`config.mk`:
```
export PLATFORM = ihp-sg13g2
export DESIGN_NAME = alu_seq
export DESIGN_NICKNAME = d
export VERILOG_FILES = /design/src/rtl/alu_seq.sv
export SDC_FILE = /design/constraint.sdc
export NUM_CORES = 1
export LEC_CHECK = 0
export BUFFER_PORTS_ARGS = -buffer_cell sg13g2_buf_2
export CORE_UTILIZATION = 40
export DETAILED_ROUTE_END_ITERATION = 8
export GPL_TIMING_DRIVEN = 0
export PLACE_DENSITY_LB_ADDON = 0.15
export SLEW_MARGIN = 20
export SYNTH_ARGS = -nofsm -noshare
export SYNTH_HDL_FRONTEND = slang
export SYNTH_SLANG_ARGS = --single-unit
export TNS_END_PERCENT = 20
```
`constraint.sdc`:
```
create_clock -name Clock -period 1.2 [get_ports Clock]
set_input_delay 0.06 -clock Clock [delete_from_list [all_inputs] [get_ports Clock]]
set_output_delay 0.06 -clock Clock [all_outputs]
set_load 0.01 [all_outputs]
```
`src/rtl/alu_seq.sv`:
```
`default_nettype none
// ============================================================================
// Module      : alu_seq
// Description : Registered ALU with valid/busy handshake, accumulator mode and
//               an optional multi-cycle shift-add multiplier. Eight operations
//               on WIDTH-bit operands produce a 2*WIDTH-bit result register
//               that drives the display decoders directly.
// Revision    : 1.0 - initial release
// ----------------------------------------------------------------------------
// Parameters
//   WIDTH      operand width in bits (>= 2); result is 2*WIDTH bits
// Ports
//   Clock      in   1        rising-edge clock
//   Reset_b    in   1        asynchronous active-low reset
//   A          in   WIDTH    operand A
//   B          in   WIDTH    operand B
//   Function   in   3        operation select
//   UseAcc     in   1        replace B by ALUout[WIDTH-1:0] at acceptance
//   in_valid   in   1        request, accepted on a rising edge with busy==0
//   busy       out  1        multiply in progress, requests ignored
//   out_valid  out  1        one-cycle pulse when ALUout was written
//   ALUout     out  2*WIDTH  result register
// Configuration macro
//   ALU_SEQ_MUL_EN  defined: Function 110 is a WIDTH-cycle shift-add multiply
//                   undefined: Function 110 writes zero in one cycle, busy=0
// ============================================================================
module alu_seq #(
    parameter int WIDTH = 4
) (
    input  logic                 Clock,
    input  logic                 Reset_b,
    input  logic [WIDTH-1:0]     A,
    input  logic [WIDTH-1:0]     B,
    input  logic [2:0]           Function,
    input  logic                 UseAcc,
    input  logic                 in_valid,
    output logic                 busy,
    output logic                 out_valid,
    output logic [2*WIDTH-1:0]   ALUout
);

    localparam int RW = 2 * WIDTH;

    localparam logic [2:0] OP_ADD  = 3'b000;
    localparam logic [2:0] OP_SUB  = 3'b001;
    localparam logic [2:0] OP_SEXT = 3'b010;
    localparam logic [2:0] OP_OR   = 3'b011;
    localparam logic [2:0] OP_AND  = 3'b100;
    localparam logic [2:0] OP_CAT  = 3'b101;
    localparam logic [2:0] OP_MUL  = 3'b110;
    localparam logic [2:0] OP_HOLD = 3'b111;

    logic [WIDTH-1:0] bop;
    logic [WIDTH:0]   sum;
    logic [WIDTH:0]   diff;
    logic [RW-1:0]    single_result;
    logic [RW-1:0]    result_next;
    logic             write_result;

    // Accumulator mode reads the register value present before the edge,
    // so back-to-back requests chain on the previous result.
    assign bop  = UseAcc ? ALUout[WIDTH-1:0] : B;
    assign sum  = {1'b0, A} + {1'b0, bop};
    assign diff = {1'b0, A} - {1'b0, bop};

    always_comb begin
        single_result = '0;
        case (Function)
            OP_ADD:  single_result = {{(WIDTH-1){1'b0}}, sum};
            OP_SUB:  single_result = {{(WIDTH-1){diff[WIDTH]}}, diff};
            OP_SEXT: single_result = {{WIDTH{bop[WIDTH-1]}}, bop};
            OP_OR:   single_result = {{(RW-1){1'b0}}, |{A, bop}};
            OP_AND:  single_result = {{(RW-1){1'b0}}, &{A, bop}};
            OP_CAT:  single_result = {A, bop};
            OP_MUL:  single_result = '0;   // only reached when the multiplier is absent
            OP_HOLD: single_result = ALUout;
            default: single_result = '0;
        endcase
    end

`ifdef ALU_SEQ_MUL_EN
    localparam int CW = $clog2(WIDTH + 1);

    typedef enum logic [0:0] {
        IDLE = 1'b0,
        MUL  = 1'b1
    } state_t;

    state_t           state;
    state_t           state_next;
    logic [RW-1:0]    mcand;
    logic [WIDTH-1:0] mplier;
    logic [RW-1:0]    prod;
    logic [CW-1:0]    count;
    logic [RW-1:0]    prod_step;
    logic             mul_load;
    logic             mul_step;

    assign busy      = (state == MUL);
    assign prod_step = prod + (mplier[0] ? mcand : '0);

    always_ff @(posedge Clock or negedge Reset_b) begin
        if (!Reset_b) begin
            state <= IDLE;
        end else begin
            state <= state_next;
        end
    end

    always_comb begin
        state_next   = state;
        mul_load     = 1'b0;
        mul_step     = 1'b0;
        write_result = 1'b0;
        result_next  = single_result;
        case (state)
            IDLE: begin
                if (in_valid) begin
                    if (Function == OP_MUL) begin
                        mul_load   = 1'b1;
                        state_next = MUL;
                    end else begin
                        write_result = 1'b1;
                    end
                end
            end
            MUL: begin
                mul_step = 1'b1;
                // Final step: commit the completed product straight from the
                // adder so no partial product ever reaches ALUout.
                if (count == CW'(1)) begin
                    write_result = 1'b1;
                    result_next  = prod_step;
                    state_next   = IDLE;
                end
            end
            default: state_next = IDLE;
        endcase
    end

    always_ff @(posedge Clock or negedge Reset_b) begin
        if (!Reset_b) begin
            mcand  <= '0;
            mplier <= '0;
            prod   <= '0;
            count  <= '0;
        end else if (mul_load) begin
            mcand  <= {{WIDTH{1'b0}}, A};
            mplier <= bop;
            prod   <= '0;
            count  <= CW'(WIDTH);
        end else if (mul_step) begin
            mcand  <= mcand << 1;
            mplier <= mplier >> 1;
            prod   <= prod_step;
            count  <= count - CW'(1);
        end
    end
`else
    // Without the multiplier every request completes in one cycle.
    assign busy = 1'b0;

    always_comb begin
        write_result = in_valid;
        result_next  = single_result;
    end
`endif

    always_ff @(posedge Clock or negedge Reset_b) begin
        if (!Reset_b) begin
            ALUout    <= '0;
            out_valid <= 1'b0;
        end else begin
            out_valid <= write_result;
            if (write_result) begin
                ALUout <= result_next;
            end
        end
    end

endmodule
`default_nettype wire

```
==> reports/metrics.csv, run 1 <==
stage;metric;value;unit
global_routing;grt_pass1_wl;6.54;mm
layout;final-instance-count-excl-fill;188;
floorplanning;fp-row-count;16;
placement;hpwl;3.22;mm
layout;final_cell_mix;buf_2 (26), buf_1 (24), inv_1 (15);
global_routing;track_usage;5.84;%
outcome;status;finished with violations;
sta;skew;0.00271;ns
worst_setup_path;worstPathMaxFanout;4;
synth;synth-simple-area-share;32.3;%
synth;synth_compound_area_share;23.5;%
synth;synth-seq-cells;9;
worst_setup_path;required;1.23;ns
run;cap_viol_max_count;0;
worst_setup_path;arrival;1.33;ns
clock_tree;insertion_delay;0.16;ns
floorplanning;fp.dieH;100;um
placement;dp_slack;-0.310;ns
worst_setup_path;critPathCaptureType;flop;
clock_tree;cts_made_buffers;3;
detailed_routing;vias;1157;
layout;drive_above_1_share;21.3;%
sta;slew_headroom;87.7;%
pwr;power_switching;258;uW
synth;synth_comb_area_leader;simple AND/OR/NAND/NOR gates;
detailed_routing;dr.pass1.iters;4;
sta;hold_viol;0;
pwr;comb_power_share;37.5;%
pwr;p_per_area;431;nW/um2
synth;synth_xor_area_share;3.43;%
global_routing;antenna_found_initial;0;
placement;placedCellCount;173;
min_path;hold_class;input port to asynchronous set/reset pin;
floorplanning;die_area;10000;um2
pwr;clock_power_share;12.3;%
synth;syn_area;1690;um2
sta;worst_pin_slew;0.308;ns
layout;layout_commonest_cell;buf_2;
pwr;pwr-share-seq;50.1;%
floorplanning;taps;0;
layout;diodes;0;
sta;setup_violations;7;
global_routing;grt_max_degree;9;
global_routing;grt_overflow;0;
detailed_routing;wl_metal2;2.15;mm
layout;final_cell_area;2150;um2
pwr;p_int;668;uW
detailed_routing;drt-vias-per-instance;6.15;
detailed_routing;drcViolationCount;0;
synth;synth_top_flop_cell;dfrbpq_1;
synth;yosysWarningCount;1;
detailed_routing;wl_per_cell;21.9;um
detailed_routing;drtIter0Drc;156;
pwr;swShare;27.9;%
worst_setup_path;path_class;flop to flop;
placement;place.gp.congestion;0.471;
sta;fmax;769;MHz
sta;slew_violations;0;
floorplanning;die_w;100;um
synth;synth_cell_types;30;
layout;area_growth;27.0;%
detailed_routing;ant_nets;0;
sta;fin_crit_sh;108;%
placement;io_buffers;19;
detailed_routing;metal3WireLength;1.80;mm
clock_tree;htreeDepth;1;
sta;drv_fanout;0;
synth;synthMuxAreaShare;3.43;%
clock_tree;clockBufferDepth;2;
sta;rsz0062_at_grt;yes;
placement;dpl-instance-area;1950;um2
detailed_routing;metal4_length;158;um
worst_setup_path;crit_path_start_kind;flop;
floorplanning;start_util;43.2;%
layout;nNetsFinal;204;
sta;period_needed;1.30;ns
synth;syn_nets;158;
synth;synth-seq-area-share;26.0;%
synth;netlist_instances;143;
floorplanning;coreArea;3920;um2
pwr;p_leak;0.119;uW
pwr;vdd_drop_max;0.00155;V
clock_tree;cts_sinks;9;
layout;fin_util;54.9;%
outcome;violations;setup timing;
floorplanning;ios;25;
global_routing;grt_pass1_vias;1151;
synth;postSynthAreaPerCell;11.9;um2
clock_tree;clkSlewWorstSetupHoldPaths;0.05;ns
clock_tree;clock-root-buffer;buf_2;
sta;fin_ws;-0.100;ns
clock_tree;cts_tree;built;
detailed_routing;wl;4.11;mm
[stage by stage]
| step | hold slack (ns) | setup TNS, ns | power, uW |
|---|---|---|---|
| after CTS | 0.00408 | -0.151 | 918 |
| after detailed placement | 0.172 | -2.10 | 757 |
| after global routing | 0.0666 | -1.17 | 978 |
| after global placement | 0.168 | -0.960 | 742 |
| after floorplan | 0.0922 | 0 | 656 |
| final | 0.0757 | -0.544 | 927 |
[routing by layer]
metal   vias up  part of all wire (%)  global-route usage, %
Metal5        -                     0                      0
Metal3       41                    44                   8.74
Metal1      597                     -                      -
Metal2      519                    52                   15.5
Metal4        0                   3.8                      0
[registers in the layout, summed over array words and instances (netlist names)]
| register | flops |
|---|---|
| ALUout | 8 |
| out_valid | 1 |
[what timing repair did]
item                       4_1_cts  5_1_grt
hold buffers                     0        1
setup buffers                    9        2
hold endpoints to repair         0        1
pin swaps                       19        5
setup endpoints to repair        8        8
gates resized for setup         17        0
[cell families after synthesis]
kind of cell	Yosys count
other cells	1
compound gates	39
simple gates	62
flops	9
buf+inv	25
xor+xnor	4
mux	3
[area by class of cell]
type,instances,area (um2)
fillers,247,1770
multi-input cells,108,1080
flip-flops and latches,9,446
repair buffers,42,414
plain buffers,10,92.5
inverters,14,76.2
clock buffers,3,27.2
tie cells,1,7.26
clock inverters,1,5.44
[Yosys cell counts (all sizes together), types with 2 or more instances]
| master | count | area share [%] |
|---|---|---|
| nor3 | 5 | 2.7 |
| buf | 11 | 6.3 |
| a22oi | 9 | 5.8 |
| nand4 | 2 | 1.3 |
| inv | 14 | 4.5 |
| nor2 | 13 | 5.6 |
| nor4 | 2 | 1.3 |
| dfrbpq | 9 | 26 |
| and3 | 2 | 1.5 |
| nand3 | 14 | 7.5 |
| a21o | 2 | 1.5 |
| o21ai | 11 | 5.9 |
| a221oi | 4 | 3.4 |
| xnor2 | 3 | 2.6 |
| a21oi | 13 | 7.0 |
| mux2 | 3 | 3.4 |
| nand2 | 12 | 5.1 |
| and2 | 2 | 1.1 |
| nand2b | 5 | 2.7 |
[power by group through the flow]
stage                     sequential (uW)  clock (uW)  combinational [uW]
after floorplan                       474           0                 182
after global placement                466           0                 276
after detailed placement              468           0                 290
after CTS                             465         116                 337
after global routing                  467         129                 382
final                                 464         114                 348
[final timing paths]
path	slack, ns	to	depth (start not counted)	start
hold reg to reg	0.30	ALUout[5]$_DFFE_PN0P_	2	ALUout[5]$_DFFE_PN0P_
setup / recovery	-0.10	ALUout[7]$_DFFE_PN0P_	9	ALUout[0]$_DFFE_PN0P_
hold / removal	0.08	out_valid$_DFF_PN0_	1	Reset_b
setup reg to reg	-0.10	ALUout[7]$_DFFE_PN0P_	9	ALUout[0]$_DFFE_PN0P_
max in group asynchronous	0.83	ALUout[7]$_DFFE_PN0P_	2	Reset_b
min in group Clock	0.10	ALUout[5]$_DFFE_PN0P_	3	A[1]
[worst max-delay path: stages (launching register included)]
cell and delay, ns:
dfrbpq_2 0.19, mux2_2 0.15, buf_2 0.09, a22oi_1 0.10, nand3_1 0.15, buf_1 0.10
and3_1 0.08, a221oi_1 0.13, buf_2 0.13, a22oi_1 0.05
Power figures use the tool's default switching activity.
==> run 2: changes to the inputs <==
--- a/config.mk
+++ b/config.mk
@@ -5,9 +5,9 @@
 export SDC_FILE = /design/constraint.sdc
 export NUM_CORES = 1
 export LEC_CHECK = 0
-export BUFFER_PORTS_ARGS = -buffer_cell sg13g2_buf_2
 export CORE_UTILIZATION = 40
 export DETAILED_ROUTE_END_ITERATION = 8
+export DONT_BUFFER_PORTS = 1
 export GPL_TIMING_DRIVEN = 0
 export PLACE_DENSITY_LB_ADDON = 0.15
 export SLEW_MARGIN = 20
==> constraint.sdc (replaced) <==
create_clock -name Clock -period 1.1 [get_ports Clock]
set_input_delay 0.055 -clock Clock [delete_from_list [all_inputs] [get_ports Clock]]
set_output_delay 0.055 -clock Clock [all_outputs]
set_load 0.01 [all_outputs]
==> reports/metrics.csv, run 2 (synthesis results as in run 1) <==
stage;metric;value;unit;change
min_path;hold_class;input port to flop;;
layout;nNetsFinal;183;;-10%
detailed_routing;dr.pass1.iters;4;;unchanged
pwr;power_switching;262;uW;+1.4%
floorplanning;ios;25;;unchanged
layout;final_cell_mix;buf_1 (19), inv_1 (15), nand3_1 (14);;
floorplanning;die_w;100;um;unchanged
worst_setup_path;crit_path_start_kind;flop;;
sta;setup_violations;8;;+1
sta;fmax;765;MHz;-0.47%
detailed_routing;wl_metal2;2.14;mm;-0.65%
layout;final_cell_area;2010;um2;-6.4%
floorplanning;fp.dieH;100;um;unchanged
layout;layout_commonest_cell;buf_1;;
detailed_routing;ant_nets;0;;unchanged
sta;slew_violations;0;;unchanged
worst_setup_path;critPathCaptureType;flop;;
layout;largest_reg_flops;8;;unchanged
clock_tree;clock-root-buffer;buf_2;;
pwr;swShare;26.9;%;-0.95 points
floorplanning;start_util;43.2;%;unchanged
detailed_routing;drt-vias-per-instance;6.47;;+5.2%
floorplanning;taps;0;;unchanged
placement;io_buffers;0;;-19
floorplanning;coreArea;3920;um2;unchanged
layout;reg_top3;ALUout x8, out_valid x1;;
detailed_routing;vias;1081;;-6.6%
layout;regMostFlops;ALUout;;
pwr;p_int;711;uW;+6.4%
clock_tree;clkSlewWorstSetupHoldPaths;0.05;ns;about the same
clock_tree;cts_sinks;9;;unchanged
pwr;comb_power_share;34.0;%;-3.5 points
sta;rsz0062_at_grt;yes;;
clock_tree;cts_made_buffers;3;;unchanged
detailed_routing;wl_per_cell;24.3;um;+11%
global_routing;antenna_found_initial;0;;unchanged
global_routing;grt_overflow;0;;unchanged
clock_tree;clockBufferDepth;2;;unchanged
worst_setup_path;worstPathMaxFanout;3;;-1
detailed_routing;drtIter0Drc;151;;-3.2%
floorplanning;die_area;10000;um2;unchanged
sta;finalHoldWorstSlack;0.0918;ns;+0.0162 ns
layout;drive_above_1_share;13.2;%;-8.1 points
worst_setup_path;path_class;flop to flop;;
worst_setup_path;arrival;1.34;ns;about the same
sta;skew;0.00318;ns;+0.000471 ns
layout;area_growth;18.8;%;
sta;hold_viol;0;;unchanged
sta;fin_ws;-0.206;ns;-0.106 ns
clock_tree;cts_tree;built;;
pwr;p_per_area;483;nW/um2;+12%
floorplanning;fp-row-count;16;;unchanged
sta;slew_headroom;87.9;%;+0.15 points
detailed_routing;top_layer;Metal4;;
global_routing;grt_pass1_wl;6.35;mm;-3.0%
detailed_routing;metal3WireLength;1.67;mm;-7.0%
sta;fin_crit_sh;119;%;+10 points
sta;worst_pin_slew;0.304;ns;-0.00383 ns
pwr;clock_power_share;12.2;%;about the same
detailed_routing;drcViolationCount;0;;unchanged
detailed_routing;metal4_length;242;um;+53%
sta;period_needed;1.31;ns;+0.00611 ns
global_routing;grt_pass1_vias;1022;;-11%
outcome;status;finished with violations;;
clock_tree;insertion_delay;0.15;ns;about the same
global_routing;grt_max_degree;9;;unchanged
sta;tns;-1.12;ns;-0.579 ns
placement;place.gp.congestion;0.454;;-3.6%
detailed_routing;wl;4.05;mm;-1.4%
layout;diodes;0;;unchanged
sta;drv_fanout;0;;unchanged
pwr;p_leak;0.128;uW;+8.0%
pwr;vdd_drop_max;0.00263;V;+69%
global_routing;track_usage;5.65;%;-0.19 points
placement;hpwl;3.22;mm;+0.15%
outcome;violations;setup timing;;
run;cap_viol_max_count;0;;unchanged
worst_setup_path;required;1.13;ns;-0.10 ns
placement;dpl-instance-area;1790;um2;-8.1%
pwr;pwr-share-seq;53.8;%;+3.7 points
clock_tree;htreeDepth;1;;unchanged
run 2: cell types whose count changed in the layout (fill, tap and decap cells not counted):
cell / before / now
buf_2: 26 / 6
buf_8: 2 / 4
dlygate4sd3_1: 1 / 3
buf_1: 24 / 19
run 2: metrics by stage:
stage	cells	setup WS, ns	power [uW]	utilization (%)
global route	167	-0.285	1020	51.4
floorplan	143	-0.0542	726	-
detailed placement	153	-0.386	790	45.6
CTS	166	-0.216	955	50.6
global placement	143	-0.202	772	43.8
finish	167	-0.206	973	51.4
run 2: repair_timing:
| item | 4_1_cts | 5_1_grt |
|---|---|---|
| hold endpoints to repair | 6 | 0 |
| pin swaps | 18 | 6 |
| setup buffers | 7 | 1 |
| setup endpoints to repair | 8 | 8 |
| gates resized for setup | 14 | 3 |
| hold buffers | 3 | 0 |
run 2: area by class of cell:
| cell class | instances | area, um2 |
|---|---|---|
| repair buffers | 21 | 270 |
| clock inverters | 1 | 5.44 |
| clock buffers | 3 | 27.2 |
| flip-flops and latches | 9 | 446 |
| tie cells | 1 | 7.26 |
| fillers | 236 | 1910 |
| plain buffers | 10 | 98.0 |
| multi-input cells | 108 | 1080 |
| inverters | 14 | 76.2 |
run 2: critical path, cell delays in order (launching register included):
cell and delay [ns]:
dfrbpq_2 0.21, mux2_2 0.15, buf_8 0.09, buf_8 0.07, nand3b_1 0.05, nand3_1 0.12, and4_2 0.13, or4_1 0.20
a22oi_1 0.10, a22oi_1 0.07
run 2: worst paths after layout:
path                                        from  cells past startpoint  slack, ns               endpoint
setup / recovery           ALUout[1]$_DFFE_PN0P_                      9      -0.21  ALUout[3]$_DFFE_PN0P_
hold / removal                              A[2]                      3       0.09  ALUout[6]$_DFFE_PN0P_
setup reg to reg           ALUout[1]$_DFFE_PN0P_                      9      -0.21  ALUout[3]$_DFFE_PN0P_
hold reg to reg            ALUout[2]$_DFFE_PN0P_                      2       0.32  ALUout[2]$_DFFE_PN0P_
max in group asynchronous                Reset_b                      1       0.61  ALUout[3]$_DFFE_PN0P_
min in group asynchronous                Reset_b                      1       0.46  ALUout[1]$_DFFE_PN0P_
run 2: metal layers:
| layer | up-vias | global-route usage (%) |
|---|---|---|
| Metal1 | 553 | - |
| Metal2 | 486 | 15.9 |
| Metal3 | 42 | 7.76 |
| Metal4 | 0 | 0 |
| Metal5 | - | 0 |
run 2: power by group through the flow:
| stage | logic [uW] | clock network, uW | registers, uW |
|---|---|---|---|
| after detailed placement | 261 | 0 | 529 |
| final | 330 | 119 | 524 |
| after CTS | 308 | 120 | 527 |
| after floorplan | 207 | 0 | 519 |
| after global routing | 360 | 132 | 529 |
| after global placement | 244 | 0 | 528 |
==> run 3: changes to the inputs <==
--- a/config.mk
+++ b/config.mk
@@ -10,6 +10,7 @@
 export DONT_BUFFER_PORTS = 1
 export GPL_TIMING_DRIVEN = 0
 export PLACE_DENSITY_LB_ADDON = 0.15
+export REMOVE_ABC_BUFFERS = 1
 export SLEW_MARGIN = 20
 export SYNTH_ARGS = -nofsm -noshare
 export SYNTH_HDL_FRONTEND = slang
==> reports/metrics.csv, run 3 (synthesis results as in run 1) <==
stage;metric;value;unit;change
sta;slew_violations;0;;unchanged
layout;final_cell_mix;inv_1 (15), nand3_1 (14), nor2_1 (13);;
clock_tree;clockBufferDepth;2;;unchanged
sta;tns;-1.29;ns;-0.171 ns
clock_tree;cts_made_buffers;3;;unchanged
worst_setup_path;critical-path-slowest-cell;dfrbpq_2;;
clock_tree;htreeDepth;1;;unchanged
worst_setup_path;cpMostUsedCell;a22oi_1;;
worst_setup_path;arrival;1.36;ns;+0.02 ns
floorplanning;fp.dieH;100;um;unchanged
worst_setup_path;required;1.12;ns;about the same
sta;drv_fanout;0;;unchanged
global_routing;antenna_found_initial;0;;unchanged
layout;area_growth;8.35;%;
run;cap_viol_max_count;0;;unchanged
detailed_routing;ant_nets;0;;unchanged
worst_setup_path;critical_path.cell_chain;mux2_1 > buf_8 > a22oi_1 > nand3_1 > buf_1 > and3_1 > o21ai_1 > a21oi_1 > a22oi_1;;
detailed_routing;drt-vias-per-instance;6.53;;+0.92%
detailed_routing;drtIter0Drc;67;;-56%
floorplanning;fp-row-count;16;;unchanged
outcome;status;finished with violations;;
placement;place.gp.congestion;0.455;;+0.40%
detailed_routing;dr.pass1.iters;4;;unchanged
sta;rsz0062_at_grt;yes;;
pwr;vdd_drop_max;0.00154;V;-41%
pwr;p_per_area;494;nW/um2;+2.2%
sta;fin_ws;-0.241;ns;-0.0345 ns
floorplanning;die_area;10000;um2;unchanged
min_path;hold_class;input port to flop;;
floorplanning;die_w;100;um;unchanged
global_routing;grt_max_degree;14;;+5
clock_tree;cts_sinks;9;;unchanged
placement;dp_slack;-0.511;ns;-0.125 ns
clock_tree;clock-root-buffer;buf_2;;
worst_setup_path;critPathCaptureType;flop;;
sta;slew_headroom;86.5;%;-1.4 points
global_routing;grt_pass1_wl;6.15;mm;-3.2%
sta;fin_crit_sh;122;%;+3.1 points
pwr;p_leak;0.134;uW;+4.5%
layout;nNetsFinal;170;;-7.1%
worst_setup_path;crit_family;compound AO/OA/AOI/OAI gates;;
layout;largest_reg_flops;8;;unchanged
clock_tree;clkSlewWorstSetupHoldPaths;0.05;ns;about the same
worst_setup_path;slowest_delay;0.21;ns;about the same
worst_setup_path;crit_path_start_kind;flop;;
sta;setup_violations;8;;unchanged
sta;period_needed;1.34;ns;+0.0345 ns
placement;io_buffers;0;;unchanged
layout;layout_commonest_cell;inv_1;;
detailed_routing;vias;1006;;-6.9%
global_routing;grt_pass1_vias;1021;;-0.098%
sta;skew;0.000281;ns;-0.00290 ns
worst_setup_path;path_buf_inv;2;;unchanged
placement;hpwl;2.90;mm;-10%
outcome;violations;setup timing;;
layout;reg_top3;ALUout x8, out_valid x1;;
sta;worst_pin_slew;0.338;ns;+0.0342 ns
clock_tree;cts_tree;built;;
clock_tree;insertion_delay;0.15;ns;about the same
layout;diodes;0;;unchanged
detailed_routing;wl_per_cell;25.3;um;+4.5%
floorplanning;coreArea;3920;um2;unchanged
floorplanning;ios;25;;unchanged
sta;fmax;746;MHz;-2.6%
layout;drive_above_1_share;10.4;%;-2.8 points
detailed_routing;drcViolationCount;0;;unchanged
floorplanning;start_util;43.2;%;unchanged
detailed_routing;wl;3.90;mm;-3.7%
worst_setup_path;path_class;flop to flop;;
worst_setup_path;worstPathMaxFanout;7;;+4
global_routing;track_usage;5.50;%;-0.15 points
global_routing;grt_overflow;0;;unchanged
sta;hold_viol;0;;unchanged
layout;fillers;261;;+11%
layout;regMostFlops;ALUout;;
floorplanning;taps;0;;unchanged
[run 3: through the flow]
step	hold WS, ns	util, %	cells	instance area (um2)	power [uW]
6_report	0.00986	46.9	154	1840	906
3_3_place_gp	0.0881	40.5	132	1590	722
5_1_grt	0.0161	46.9	154	1840	955
2_1_floorplan	0.0872	-	132	1590	682
3_5_place_dp	0.0881	41.6	138	1630	738
4_1_cts	0.00926	45.6	149	1790	892
[run 3: timing repair]
action / 4_1_cts / 5_1_grt
hold buffers: 3 / 0
hold endpoints to repair: 11 / 0
setup buffers: 5 / 4
pin swaps: 5 / 13
endpoints found under the setup margin: 8 / 8
resized for setup: 11 / 2
[run 3: area by class of cell]
type / count / area [um2] / share of cell area [%]
Multi-Input combinational cell: 108 / 1080 / 59.0
Sequential cell: 9 / 446 / 24.3
Timing Repair Buffer: 18 / 191 / 10.4
Tie cell: 1 / 7.26 / 0.395
Inverter: 14 / 76.2 / 4.15
Clock inverter: 1 / 5.44 / 0.296
Clock buffer: 3 / 27.2 / 1.48
[run 3: worst paths after layout]
path                                  startpoint                    end  slack [ns]  cells after the start
min reg2reg                ALUout[2]$_DFFE_PN0P_  ALUout[2]$_DFFE_PN0P_        0.32                      2
max reg2reg                ALUout[1]$_DFFE_PN0P_  ALUout[3]$_DFFE_PN0P_       -0.24                      9
min in group asynchronous                Reset_b  ALUout[7]$_DFFE_PN0P_        0.41                      1
min                                         A[1]  ALUout[5]$_DFFE_PN0P_        0.01                      2
max in group asynchronous                Reset_b  ALUout[3]$_DFFE_PN0P_        0.41                      2
max                        ALUout[1]$_DFFE_PN0P_  ALUout[3]$_DFFE_PN0P_       -0.24                      9
[run 3: report_power, final]
group | switching (uW) | internal [uW]
Clock | 64.2 | 56.7
Combinational | 142 | 120
Sequential | 30.7 | 493
[run 3: routing by layer]
metal   wire length (um)  GRT usage (%)  up-vias
Metal1                 -              -      528
Metal2              2130           14.4      457
Metal3              1680           8.33       21
Metal4                91              0        0
Metal5                 0              0        -
